### src/rtl/seq_mult_8.sv
`default_nettype none
// ============================================================================
// Module   : seq_mult_8
// Purpose  : N-bit unsigned shift-and-add multiplier. It takes one multiplier
//            bit per RUN cycle and produces a 2N-bit product.
// Options  : SEQ_MULT_EARLY_EXIT_EN - leave RUN as soon as no multiplier bits
//            remain.
// Revision : 1.0 - initial release
// ============================================================================
module seq_mult_8 #(
    parameter int N = 8
) (
    input  logic             clk,
    input  logic             rst,
    input  logic             start,
    input  logic [N-1:0]     A,
    input  logic [N-1:0]     B,
    output logic [2*N-1:0]   PRODUCT,
    output logic             busy,
    output logic             done
);

    localparam int CNT_W = (N > 1) ? $clog2(N) : 1;
    localparam logic [CNT_W-1:0] C_CNT_LAST = CNT_W'(N - 1);

    typedef enum logic [1:0] {
        S_IDLE = 2'd0,
        S_RUN  = 2'd1,
        S_DONE = 2'd2
    } state_t;

    state_t             state_q;
    logic [2*N-1:0]     mcand_q;
    logic [2*N-1:0]     acc_q;
    logic [2*N-1:0]     product_q;
    logic [N-1:0]       mult_q;
    logic [CNT_W-1:0]   cnt_q;
    logic               busy_q;
    logic               done_q;

    logic [2*N-1:0]     addend_d;
    logic [2*N-1:0]     sum_d;
    logic               carry_d;
    logic               early_d;

    // Ripple-carry accumulate. The product fits in 2N bits, so the carry-out is never set.
    always_comb begin
        addend_d = mult_q[0] ? mcand_q : '0;
        sum_d    = '0;
        carry_d  = 1'b0;
        for (int i = 0; i < 2*N; i++) begin
            sum_d[i] = acc_q[i] ^ addend_d[i] ^ carry_d;
            carry_d  = (acc_q[i] & addend_d[i]) | (carry_d & (acc_q[i] ^ addend_d[i]));
        end
    end

    always_comb begin
`ifdef SEQ_MULT_EARLY_EXIT_EN
        early_d = (mult_q == '0);
`else
        early_d = 1'b0;
`endif
    end

    always_ff @(posedge clk) begin
        if (rst) begin
            state_q   <= S_IDLE;
            mcand_q   <= '0;
            acc_q     <= '0;
            product_q <= '0;
            mult_q    <= '0;
            cnt_q     <= '0;
            busy_q    <= 1'b0;
            done_q    <= 1'b0;
        end else begin
            case (state_q)
                S_IDLE: begin
                    if (start) begin
                        mcand_q <= {{N{1'b0}}, A};
                        mult_q  <= B;
                        acc_q   <= '0;
                        cnt_q   <= '0;
                        busy_q  <= 1'b1;
                        state_q <= S_RUN;
                    end
                end
                S_RUN: begin
                    if (early_d) begin
                        product_q <= acc_q;
                        done_q    <= 1'b1;
                        state_q   <= S_DONE;
                    end else begin
                        acc_q   <= sum_d;
                        mcand_q <= mcand_q << 1;
                        mult_q  <= mult_q >> 1;
                        cnt_q   <= cnt_q + 1'b1;
                        // The last step still adds, so the product is taken from the adder output.
                        if (cnt_q == C_CNT_LAST) begin
                            product_q <= sum_d;
                            done_q    <= 1'b1;
                            state_q   <= S_DONE;
                        end
                    end
                end
                S_DONE: begin
                    done_q  <= 1'b0;
                    busy_q  <= 1'b0;
                    state_q <= S_IDLE;
                end
                default: begin
                    done_q  <= 1'b0;
                    busy_q  <= 1'b0;
                    state_q <= S_IDLE;
                end
            endcase
        end
    end

    assign PRODUCT = product_q;
    assign busy    = busy_q;
    assign done    = done_q;

endmodule
`default_nettype wire

### config.mk
export PLATFORM = asap7
export DESIGN_NAME = seq_mult_8
export DESIGN_NICKNAME = d
export VERILOG_FILES = /design/src/rtl/seq_mult_8.sv
export SDC_FILE = /design/constraint.sdc
export NUM_CORES = 1
export LEC_CHECK = 0
export BUFFER_PORTS_ARGS = -buffer_cell BUFx2_ASAP7_75t_R
export CORE_ASPECT_RATIO = 2
export CORE_UTILIZATION = 50
export CORNER = BC
export CTS_CLUSTER_SIZE = 20
export DETAILED_ROUTE_END_ITERATION = 6
export PLACE_DENSITY = 0.71
export SLEW_MARGIN = 20
export SYNTH_ARGS = -nofsm -noshare
export SYNTH_HDL_FRONTEND = slang
export SYNTH_SLANG_ARGS = --single-unit
### constraint.sdc
# times in ps, capacitances in fF
create_clock -name clk -period 980 [get_ports clk]
set_input_delay 196 -clock clk [delete_from_list [all_inputs] [get_ports clk]]
set_output_delay 196 -clock clk [all_outputs]
set_load 1 [all_outputs]
**Word-level counts from Yosys, hierarchy flattened**

Index checks and enable logic that the tools add are counted.

- Bits in registers: 63
- Input port bits: 19
- Output and inout port bits: 18
- Logic and storage cells: 112

- Add/subtract/negate cells: 1
- Equal/unequal tests: 4
- Muxes and demuxes: 16
- Bitwise operators: 76
- Reduce and logical (&&, ||, !) cells: 7

Operator list:

| kind | number |
|---|---|
| $pmux 16 s2 | 2 |
| $mux 16 | 3 |
| $xor 1x1->1 | 31 |
| $and 1x1->1 | 29 |
| $pmux 8 s2 | 1 |
| $or 1x1->1 | 14 |
| $reduce_and 2->1 | 5 |
| $mux 8 | 1 |
| $pmux 3 s2 | 1 |
| $mux 2 | 2 |
| $ne 2x2->1 const B | 2 |
| $pmux 1 s2 | 2 |
| $pmux 2 s2 | 1 |
| $add 3x1->3 const B | 1 |
| $eq 3x3->1 const B | 1 |
| $mux 3 | 1 |
| $eq 2x1->1 const B | 1 |
| $logic_not 2->1 | 1 |
| $mux 1 | 2 |
| $not 1->1 | 2 |
| $reduce_bool 2->1 | 1 |

**Logic depth before layout (Yosys ltp)**

Gate-level depths: netlist (run 1).

- Depth after elaboration: 32
- Gate-level depth with buffers: 34
- Mapped depth without buffers: 33

**Least setup slack after synthesis (run 1)**

Ideal clock, no wire load.

- Path kind: flip-flop to flip-flop
- Start point: reg mult_q[0]
- End point: reg acc_q[15]
- Setup time: 15.2 ps
- Arrival time: 595.7 ps
- Required time: 964.8 ps
- Slack: 369.1 ps
- Stages on the path, launching flop included: 35
- Path buffers: 2
- Clock period less this slack: 610.9 ps
- Path through: DFFHQNx1 > BUFx2 > BUFx2 > NOR2x1 > FAx1 > INVx1 > FAx1 > INVx1 > FAx1 > INVx1 > FAx1 > INVx1 > FAx1 > INVx1 > FAx1 > INVx1 > FAx1 > INVx1 > FAx1 > INVx1 > FAx1 > INVx1 > FAx1 > INVx1 > FAx1 > INVx1 > FAx1 > INVx1 > FAx1 > INVx1 > FAx1 > XOR2x2 > OR5x1 > OA211x2 > NOR2x1

- Longest elaborated chain between the ends: 32
- Elaborated cells between the ends (all ways): 61
- Classes of those cells: 2 x mux; 59 x bitwise

RTL lines:

| element | RTL line | source |
|---|---|---|
| from (decl) | 36 | `logic [N-1:0] mult_q;` |
| from (signal assigned) | 95 | `mult_q <= mult_q >> 1;` |
| $mux 16 (*) | 48 | `addend_d = mult_q[0] ? mcand_q : '0;` |
| $and 1x1->1 / $xor 1x1->1 (equally long branches) | 53 | `carry_d = (acc_q[i] & addend_d[i]) \| (carry_d & (acc_q[i] ^ addend_d[i]));` |
| $and 1x1->1 | 53 |  |
| $or 1x1->1 | 53 |  |
| $and 1x1->1 | 53 |  |
| $or 1x1->1 | 53 |  |
| $and 1x1->1 | 53 |  |
| $or 1x1->1 | 53 |  |
| [... 16 more ...] | - |  |
| $and 1x1->1 | 53 |  |
| $or 1x1->1 | 53 |  |
| $and 1x1->1 | 53 |  |
| $or 1x1->1 | 53 |  |
| $and 1x1->1 | 53 |  |
| $or 1x1->1 | 53 |  |
| $xor 1x1->1 (*) | 52 | `sum_d[i] = acc_q[i] ^ addend_d[i] ^ carry_d;` |
| $pmux 16 s2 (*) | 76 | `case (state_q)` |
| to (signal assigned) | 93 | `acc_q <= sum_d;` |
| to (decl) | 34 | `logic [2*N-1:0] acc_q;` |

Mark *: on every way between the ends. The rest lies on a longest branch, timed or not.
A chain may end at the register's enable or synchronous reset.

**Final worst setup path (run 1)**

Same ends and word-level chain as after synthesis.

==> results of run 1 <==
==> final timing paths <==
| check | startpoint | end | slack [ps] |
|---|---|---|---|
| setup / recovery | mult_q[0] | acc_q[15] | 326 |
| hold / removal | acc_q[1] | acc_q[1] | 36 |
| setup reg to reg | mult_q[0] | acc_q[15] | 326 |
| hold reg to reg | acc_q[1] | acc_q[1] | 36 |
==> flip-flops by register name, summed over array words and instances (netlist names) <==
| signal | count |
|---|---|
| PRODUCT | 16 |
| acc_q | 16 |
| mcand_q | 16 |
| mult_q | 8 |
| cnt_q | 3 |
| state_q | 2 |
| busy | 1 |
| done | 1 |
==> synth_stat cells (4+ instances only) <==
cell type,number,area [um2]
BUFx2,15,1.09
FAx1,14,2.86
AOI21x1,4,0.467
INVx1,66,2.89
OR3x1,4,0.350
OA211x2,32,3.73
AO21x1,15,1.31
DFFHQNx1,63,18.4
AND3x1,16,1.40
NOR2x1,18,1.57
OAI22x1,22,3.21
OAI21x1,4,0.467
NAND2x1,30,2.62
==> power by group <==
| group | switching [mW] | internal (mW) |
|---|---|---|
| registers | 0.00403 | 0.100 |
| logic | 0.0101 | 0.00855 |
| clock network | 0.0350 | 0.0478 |
| total | 0.0491 | 0.157 |
==> stage by stage <==
stage | area, um2 | instances | total power [mW]
3_5_place_dp | 47.6 | 444 | 0.126
4_1_cts | 49.5 | 460 | 0.207
2_1_floorplan | 43.9 | 332 | 0.124
5_1_grt | 49.5 | 460 | 0.211
3_3_place_gp | 47.6 | 444 | 0.126
6_report | 49.5 | 460 | 0.206
==> metal layers <==
layer / GRT usage (%) / wire (um)
M2: 12.3 / 231
M3: 17.1 / 411
M4: 2.93 / 44
M5: 3.92 / 33
M6: 0 / 0
M7: 0 / 0
==> logic make-up (layout without fill, tap and decap cells) <==
family	after synthesis	after routing	share of synthesized area (%)
XOR/XNOR	3	3	1.10
flip-flops	63	63	41.9
AO/OA/AOI/OAI	85	85	23.4
AND/OR/NAND/NOR	79	79	16.3
adder cells (fa/ha/maj)	14	14	6.51
buffers and inverters	88	120	10.9
==> layout make-up <==
type / instances / area [um2]
Clock buffer: 15 / 1.88
Clock inverter: 1 / 0.0729
Fill cell: 476 / 35.9
Inverter: 67 / 2.96
Multi-Input combinational cell: 181 / 20.7
Sequential cell: 63 / 18.4
Tap cell: 96 / 2.80
Timing Repair Buffer: 37 / 2.71
==> metrics.txt, run 1 <==
grt ovf=0; ANT nets after route=0; status=finished clean; core area=85.4 um2; CP Buf/Inv Count=13; top_reg_cell synth=DFFHQNx1; WP data required=1017 ps; starting density of the core=51.4%; relative slew slack=30.7%; max capacitance violation total=0; crit share post-route=66.7%; Core Rows=48; I/O pin count=37; RSZ-0062 raised after global routing=false; drt pass-1 iters=2; post-synth cell types=30; flops & latches, synth=63; Worst Path Arrival=691 ps; area delta synth->final=12.9%; Leakage Power=29.5 nW; via/cell ratio=5.87; Post-Syn Area=43.9 um2; WL/cell=1.57 um; H-tree depth=3; most frequent cells in the layout=INVx1 (66), DFFHQNx1 (63), BUFx2 (38), OA211x2 (32), NAND2x1 (30); most common cell after layout, fill and taps aside=INVx1; CTS tree=done; Fmax=1530 MHz; DRC violations left=0; worst hold margin=35.9 ps; Cells after Synth=332; Worst Reg-to-Reg Cells=32; Die Area=131 um2; pre-CTS WS=320 ps; Die Span Y=15.2 um; # Post-CTS Setup Buffers=0; worst slew pin tran=222 ps; fin worst setup slack=326 ps; most frequent CP cell=FAx1; nets=392; fin. max-slew vios=0; crit path kind=reg -> reg; minimum clock period=654 ps; synth warn=1; pwr/cell area=4150 nW/um2; final setup TNS=0 ps; CP endpoint kind=flop; Routed WL=720 um; max incr delay on CP=99 ps; endpoints failing setup=0; worst hold path class=reg -> reg; share of cells above drive strength 1=27.5%; Worst Path Max Fanout=21; Clk Latency, worst-skew pair=46 ps; Hold Fails Final Rpt=0; Root Driver=BUFx4; delay-heaviest family, CP=adder cells; Peak VDD IR=0.000817 V; gp weighted congestion=0.518; clock-pin slew on the worst setup and hold paths=15 ps; Mapped Nets=365; chip width=8.62 um; Core Util, Final=58.0%; pin count of the biggest net entering global routing=34; Crit path depth=32; Worst path slowest cell=DFFHQNx1; cts hold-fix bufs=0; mean post-synth cell area=0.132 um2; Buffers on Ports=36; Starting DRT DRC Count=95; cts bufs inserted=9; Cells on Worst Hold Path=1; DP HPWL=532 um; vias=2701; Clock Skews=2.82 ps; GR Util All Layers=7.46%; first-pass GRT wire length=1.23 mm; sequential fraction of the synthesis area=41.9%; vias in the first global route=2746; post_cts resized=0; Num Clock Sinks=63; diode count=0; Max Buffers Root-to-Sink=2; critical path startpoint category=flop; Async S/R FF share, synth=0%
No activity file was read; power rests on OpenSTA's default activity.
==> inputs of run 2 (changes only) <==
--- a/config.mk
+++ b/config.mk
@@ -5,13 +5,14 @@
 export SDC_FILE = /design/constraint.sdc
 export NUM_CORES = 1
 export LEC_CHECK = 0
+export ABC_AREA = 1
 export BUFFER_PORTS_ARGS = -buffer_cell BUFx2_ASAP7_75t_R
 export CORE_ASPECT_RATIO = 2
 export CORE_UTILIZATION = 50
 export CORNER = BC
 export CTS_CLUSTER_SIZE = 20
 export DETAILED_ROUTE_END_ITERATION = 6
-export PLACE_DENSITY = 0.71
+export PLACE_DENSITY = 0.74
 export SLEW_MARGIN = 20
 export SYNTH_ARGS = -nofsm -noshare
 export SYNTH_HDL_FRONTEND = slang
==> constraint.sdc (replaced) <==
# times in ps, capacitances in fF
create_clock -name clk -period 550 [get_ports clk]
set_input_delay 110 -clock clk [delete_from_list [all_inputs] [get_ports clk]]
set_output_delay 110 -clock clk [all_outputs]
set_load 1 [all_outputs]
==> metrics.txt, run 2 <==
status=finished, violations left; failing checks=setup timing; worst slew pin tran=240 ps (+18.5 ps); most frequent cells in the layout=NOR2x1 (70), INVx1 (69), DFFHQNx1 (63), BUFx2 (37); simple-gate area share of the yosys netlist=20.0% (+3.7 points); Worst Path Arrival=586 ps (-105 ps); cts hold-fix bufs=0 (unchanged); CP endpoint=acc_q[15]; Net Sw Frac=27.4% (+3.5 points); GR Util All Layers=6.95% (-0.51 points); DP HPWL=513 um (-3.6%); Max Buffers Root-to-Sink=2 (unchanged); most frequent CP cell=FAx1; chip width=9.05 um (+4.9%); Die Area=146 um2 (+11%); most common cell after layout, fill and taps aside=NOR2x1; share of cells above drive strength 1=20.1% (-7.3 points); Core Rows=51 (+6.3%); WP data required=583 ps (-434 ps); Hold Fails Final Rpt=0 (unchanged); RSZ-0062 raised after global routing=true; post-synth cell types=32 (+6.7%); clock power share=36.4% (-3.9 points); ANT nets after route=0 (unchanged); Root Driver=BUFx4; flops & latches, synth=63 (unchanged); top_reg_cell synth=DFFHQNx1; Yosys top cell area share=37.0% (-4.9 points); gp weighted congestion=0.497 (-4.0%); Reg area=18.4 um2 (unchanged); diode count=0 (unchanged); delay-heaviest family, CP=adder cells; vias in the first global route=3067 (+12%); max capacitance violation total=0 (unchanged); first-pass GRT wire length=1.29 mm (+4.7%); DP Area=53.0 um2 (+11%); Mapped Nets=411 (+13%); Die Span Y=16.1 um (+5.5%); DR WL M3=397 um (-3.4%); xor/xnor share of the synthesized area=1.29% (+0.20 points); share of power burned in combinational logic=14.8% (+5.7 points); core area=95.9 um2 (+12%); CTS tree=done; post_cts resized=0 (unchanged); Design Area, Final=55.1 um2 (+11%); Clk Latency, worst-skew pair=47 ps (about the same); Peak VDD IR=0.00133 V (+62%); Cells on Worst Hold Path=3 (+2); drt pass-1 iters=2 (unchanged); crit path kind=reg -> reg; Cells after Synth=378 (+14%); Worst Reg-to-Reg Cells=34 (+6.3%); Fmax=1810 MHz (+18%); DRC violations left=0 (unchanged); Crit. Startpoint=mult_q[0]; vias=2947 (+9.1%); worst hold path class=reg -> reg; Starting DRT DRC Count=37 (-61%); mean post-synth cell area=0.131 um2 (-0.61%); critical path startpoint category=flop; synth top area cells=DFFHQNx1 (37%), NOR2x1 (12%), INVx1 (6.1%); relative slew slack=25.0% (-5.8 points); CP endpoint kind=flop; nets=445 (+14%); top-count cell post-synth=NOR2x1; area delta synth->final=11.0%; Routed WL=738 um (+2.5%); minimum clock period=552 ps (-101 ps); max incr delay on CP=48 ps (-51 ps); Clock Skews=3.21 ps (+0.390 ps); Leakage Power=31.0 nW (+5.1%); pwr/cell area=7070 nW/um2 (+70%); I/O pin count=37 (unchanged); Buffers on Ports=36 (unchanged); Top Layer Used=M5; Post-Syn Area=49.6 um2 (+13%); Async S/R FF share, synth=0% (unchanged); Worst path slowest cell=DFFHQNx1; synth warn=1 (unchanged); adder-cell area share of the yosys netlist=5.76% (-0.76 points); Crit Reg-Reg Endpoint=acc_q[15]; WL/cell=1.42 um (-9.2%); wire length on M4=49 um (+11%); post-synthesis compound-gate area fraction=23.5% (+0.13 points); fin. max-slew vios=0 (unchanged); pre-CTS WS=-10.6 ps (-330 ps); Num Clock Sinks=63 (unchanged); largest family of logic cells by synthesized area=compound AO/OA/AOI/OAI gates; R2R setup slack=-2 ps (-329 ps); Multi-input gate area=25.1 um2 (+21%); FF-to-FF Start=mult_q[0]; cts bufs inserted=9 (unchanged); worst hold margin=43.5 ps (+7.61 ps); grt ovf=0 (unchanged); PnR Total Power=0.390 mW (+89%); WL M2=252 um (+9.1%); via/cell ratio=5.68 (-3.3%); H-tree depth=3 (unchanged); fillers=522 (+9.7%); sequential share of power=48.8% (-1.8 points); Switching Power=0.107 mW (+120%); pin count of the biggest net entering global routing=61 (+79%); Crit path depth=34 (+6.3%); starting density of the core=51.8% (+0.37 points); synth cell count leaders=NOR2x1 (70), INVx1 (69), DFFHQNx1 (63), AO21x1 (18), AOI21x1 (18); CP Buf/Inv Count=14 (+1); Synth area leader=DFFHQNx1; clock-pin slew on the worst setup and hold paths=15 ps (about the same); endpoints failing setup=2 (+2); crit share post-route=100% (+34 points); fin worst setup slack=-2.48 ps (-329 ps); sequential fraction of the synthesis area=37.0% (-4.9 points); Worst Path Max Fanout=4 (-81%); Pint=0.283 mW (+81%)
run 2: cell types whose count changed after synthesis, sizes merged, moves of 4 or more:
cell	change
NOR2	+53
OR4	-4
AOI211	+12
AO22	+13
OAI21	+13
AOI21	+14
NAND2	-17
AND3	-14
INV	+4
OAI22	-18
OA211	-31
OR3	+10
run 2: cells by family (layout without fill, tap and decap cells):
logic type | after synthesis | count (layout)
AO/OA/AOI/OAI | 94 | 94
flip-flops | 63 | 63
XOR/XNOR | 4 | 4
buffers and inverters | 95 | 134
AND/OR/NAND/NOR | 108 | 108
adder cells (fa/ha/maj) | 14 | 14
run 2: final cells by class:
cell class | count | area share [%]
Clock inverter | 1 | 0.132
Sequential cell | 63 | 33.3
Tap cell | 102 | 5.40
Inverter | 71 | 5.80
Timing Repair Buffer | 47 | 6.51
Multi-Input combinational cell | 220 | 45.5
Clock buffer | 15 | 3.28
run 2: power groups by stage:
stage          Combinational, mW  Sequential (mW)  Clock, mW
2_1_floorplan             0.0604            0.195          0
3_3_place_gp              0.0575            0.196          0
3_5_place_dp              0.0580            0.196          0
4_1_cts                   0.0581            0.190      0.143
5_1_grt                   0.0609            0.190      0.149
6_report                  0.0577            0.190      0.142
run 2: worst min-delay path: cells and delay by family (launching register included):
kind	cells	cell delay (ps)
AO/OA/AOI/OAI	2	12
buffers and inverters	1	8
flip-flops	1	35
run 2: worst min path at each step:
stage / from / endpoint
2_1_floorplan: PRODUCT[10] / PRODUCT[10]
3_3_place_gp: PRODUCT[10] / PRODUCT[10]
3_5_place_dp: PRODUCT[7] / PRODUCT[7]
4_1_cts: PRODUCT[9] / PRODUCT[9]
5_1_grt: PRODUCT[1] / PRODUCT[1]
6_report: PRODUCT[6] / PRODUCT[6]
run 2: per-layer routing:
metal | global-route usage (%) | vias up
M1 | - | 1236
M2 | 13.0 | 1574
M3 | 14.7 | 106
M4 | 2.43 | 31
M5 | 3.57 | 0
M6 | 0 | 0
M7 | 0 | -
run 2: stage by stage:
stage | TNS (ps) | cells | util (%)
4_1_cts | -15.3 | 517 | 57.3
5_1_grt | -105 | 519 | 57.4
2_1_floorplan | -4.39 | 378 | -
6_report | -4.04 | 519 | 57.4
3_3_place_gp | -5.62 | 500 | 55.2
3_5_place_dp | -13.5 | 500 | 55.2
run 2: what timing repair did:
action	in CTS	in global routing
setup buffers	1	2
endpoints found under the setup margin	3	5
pin swaps	0	0
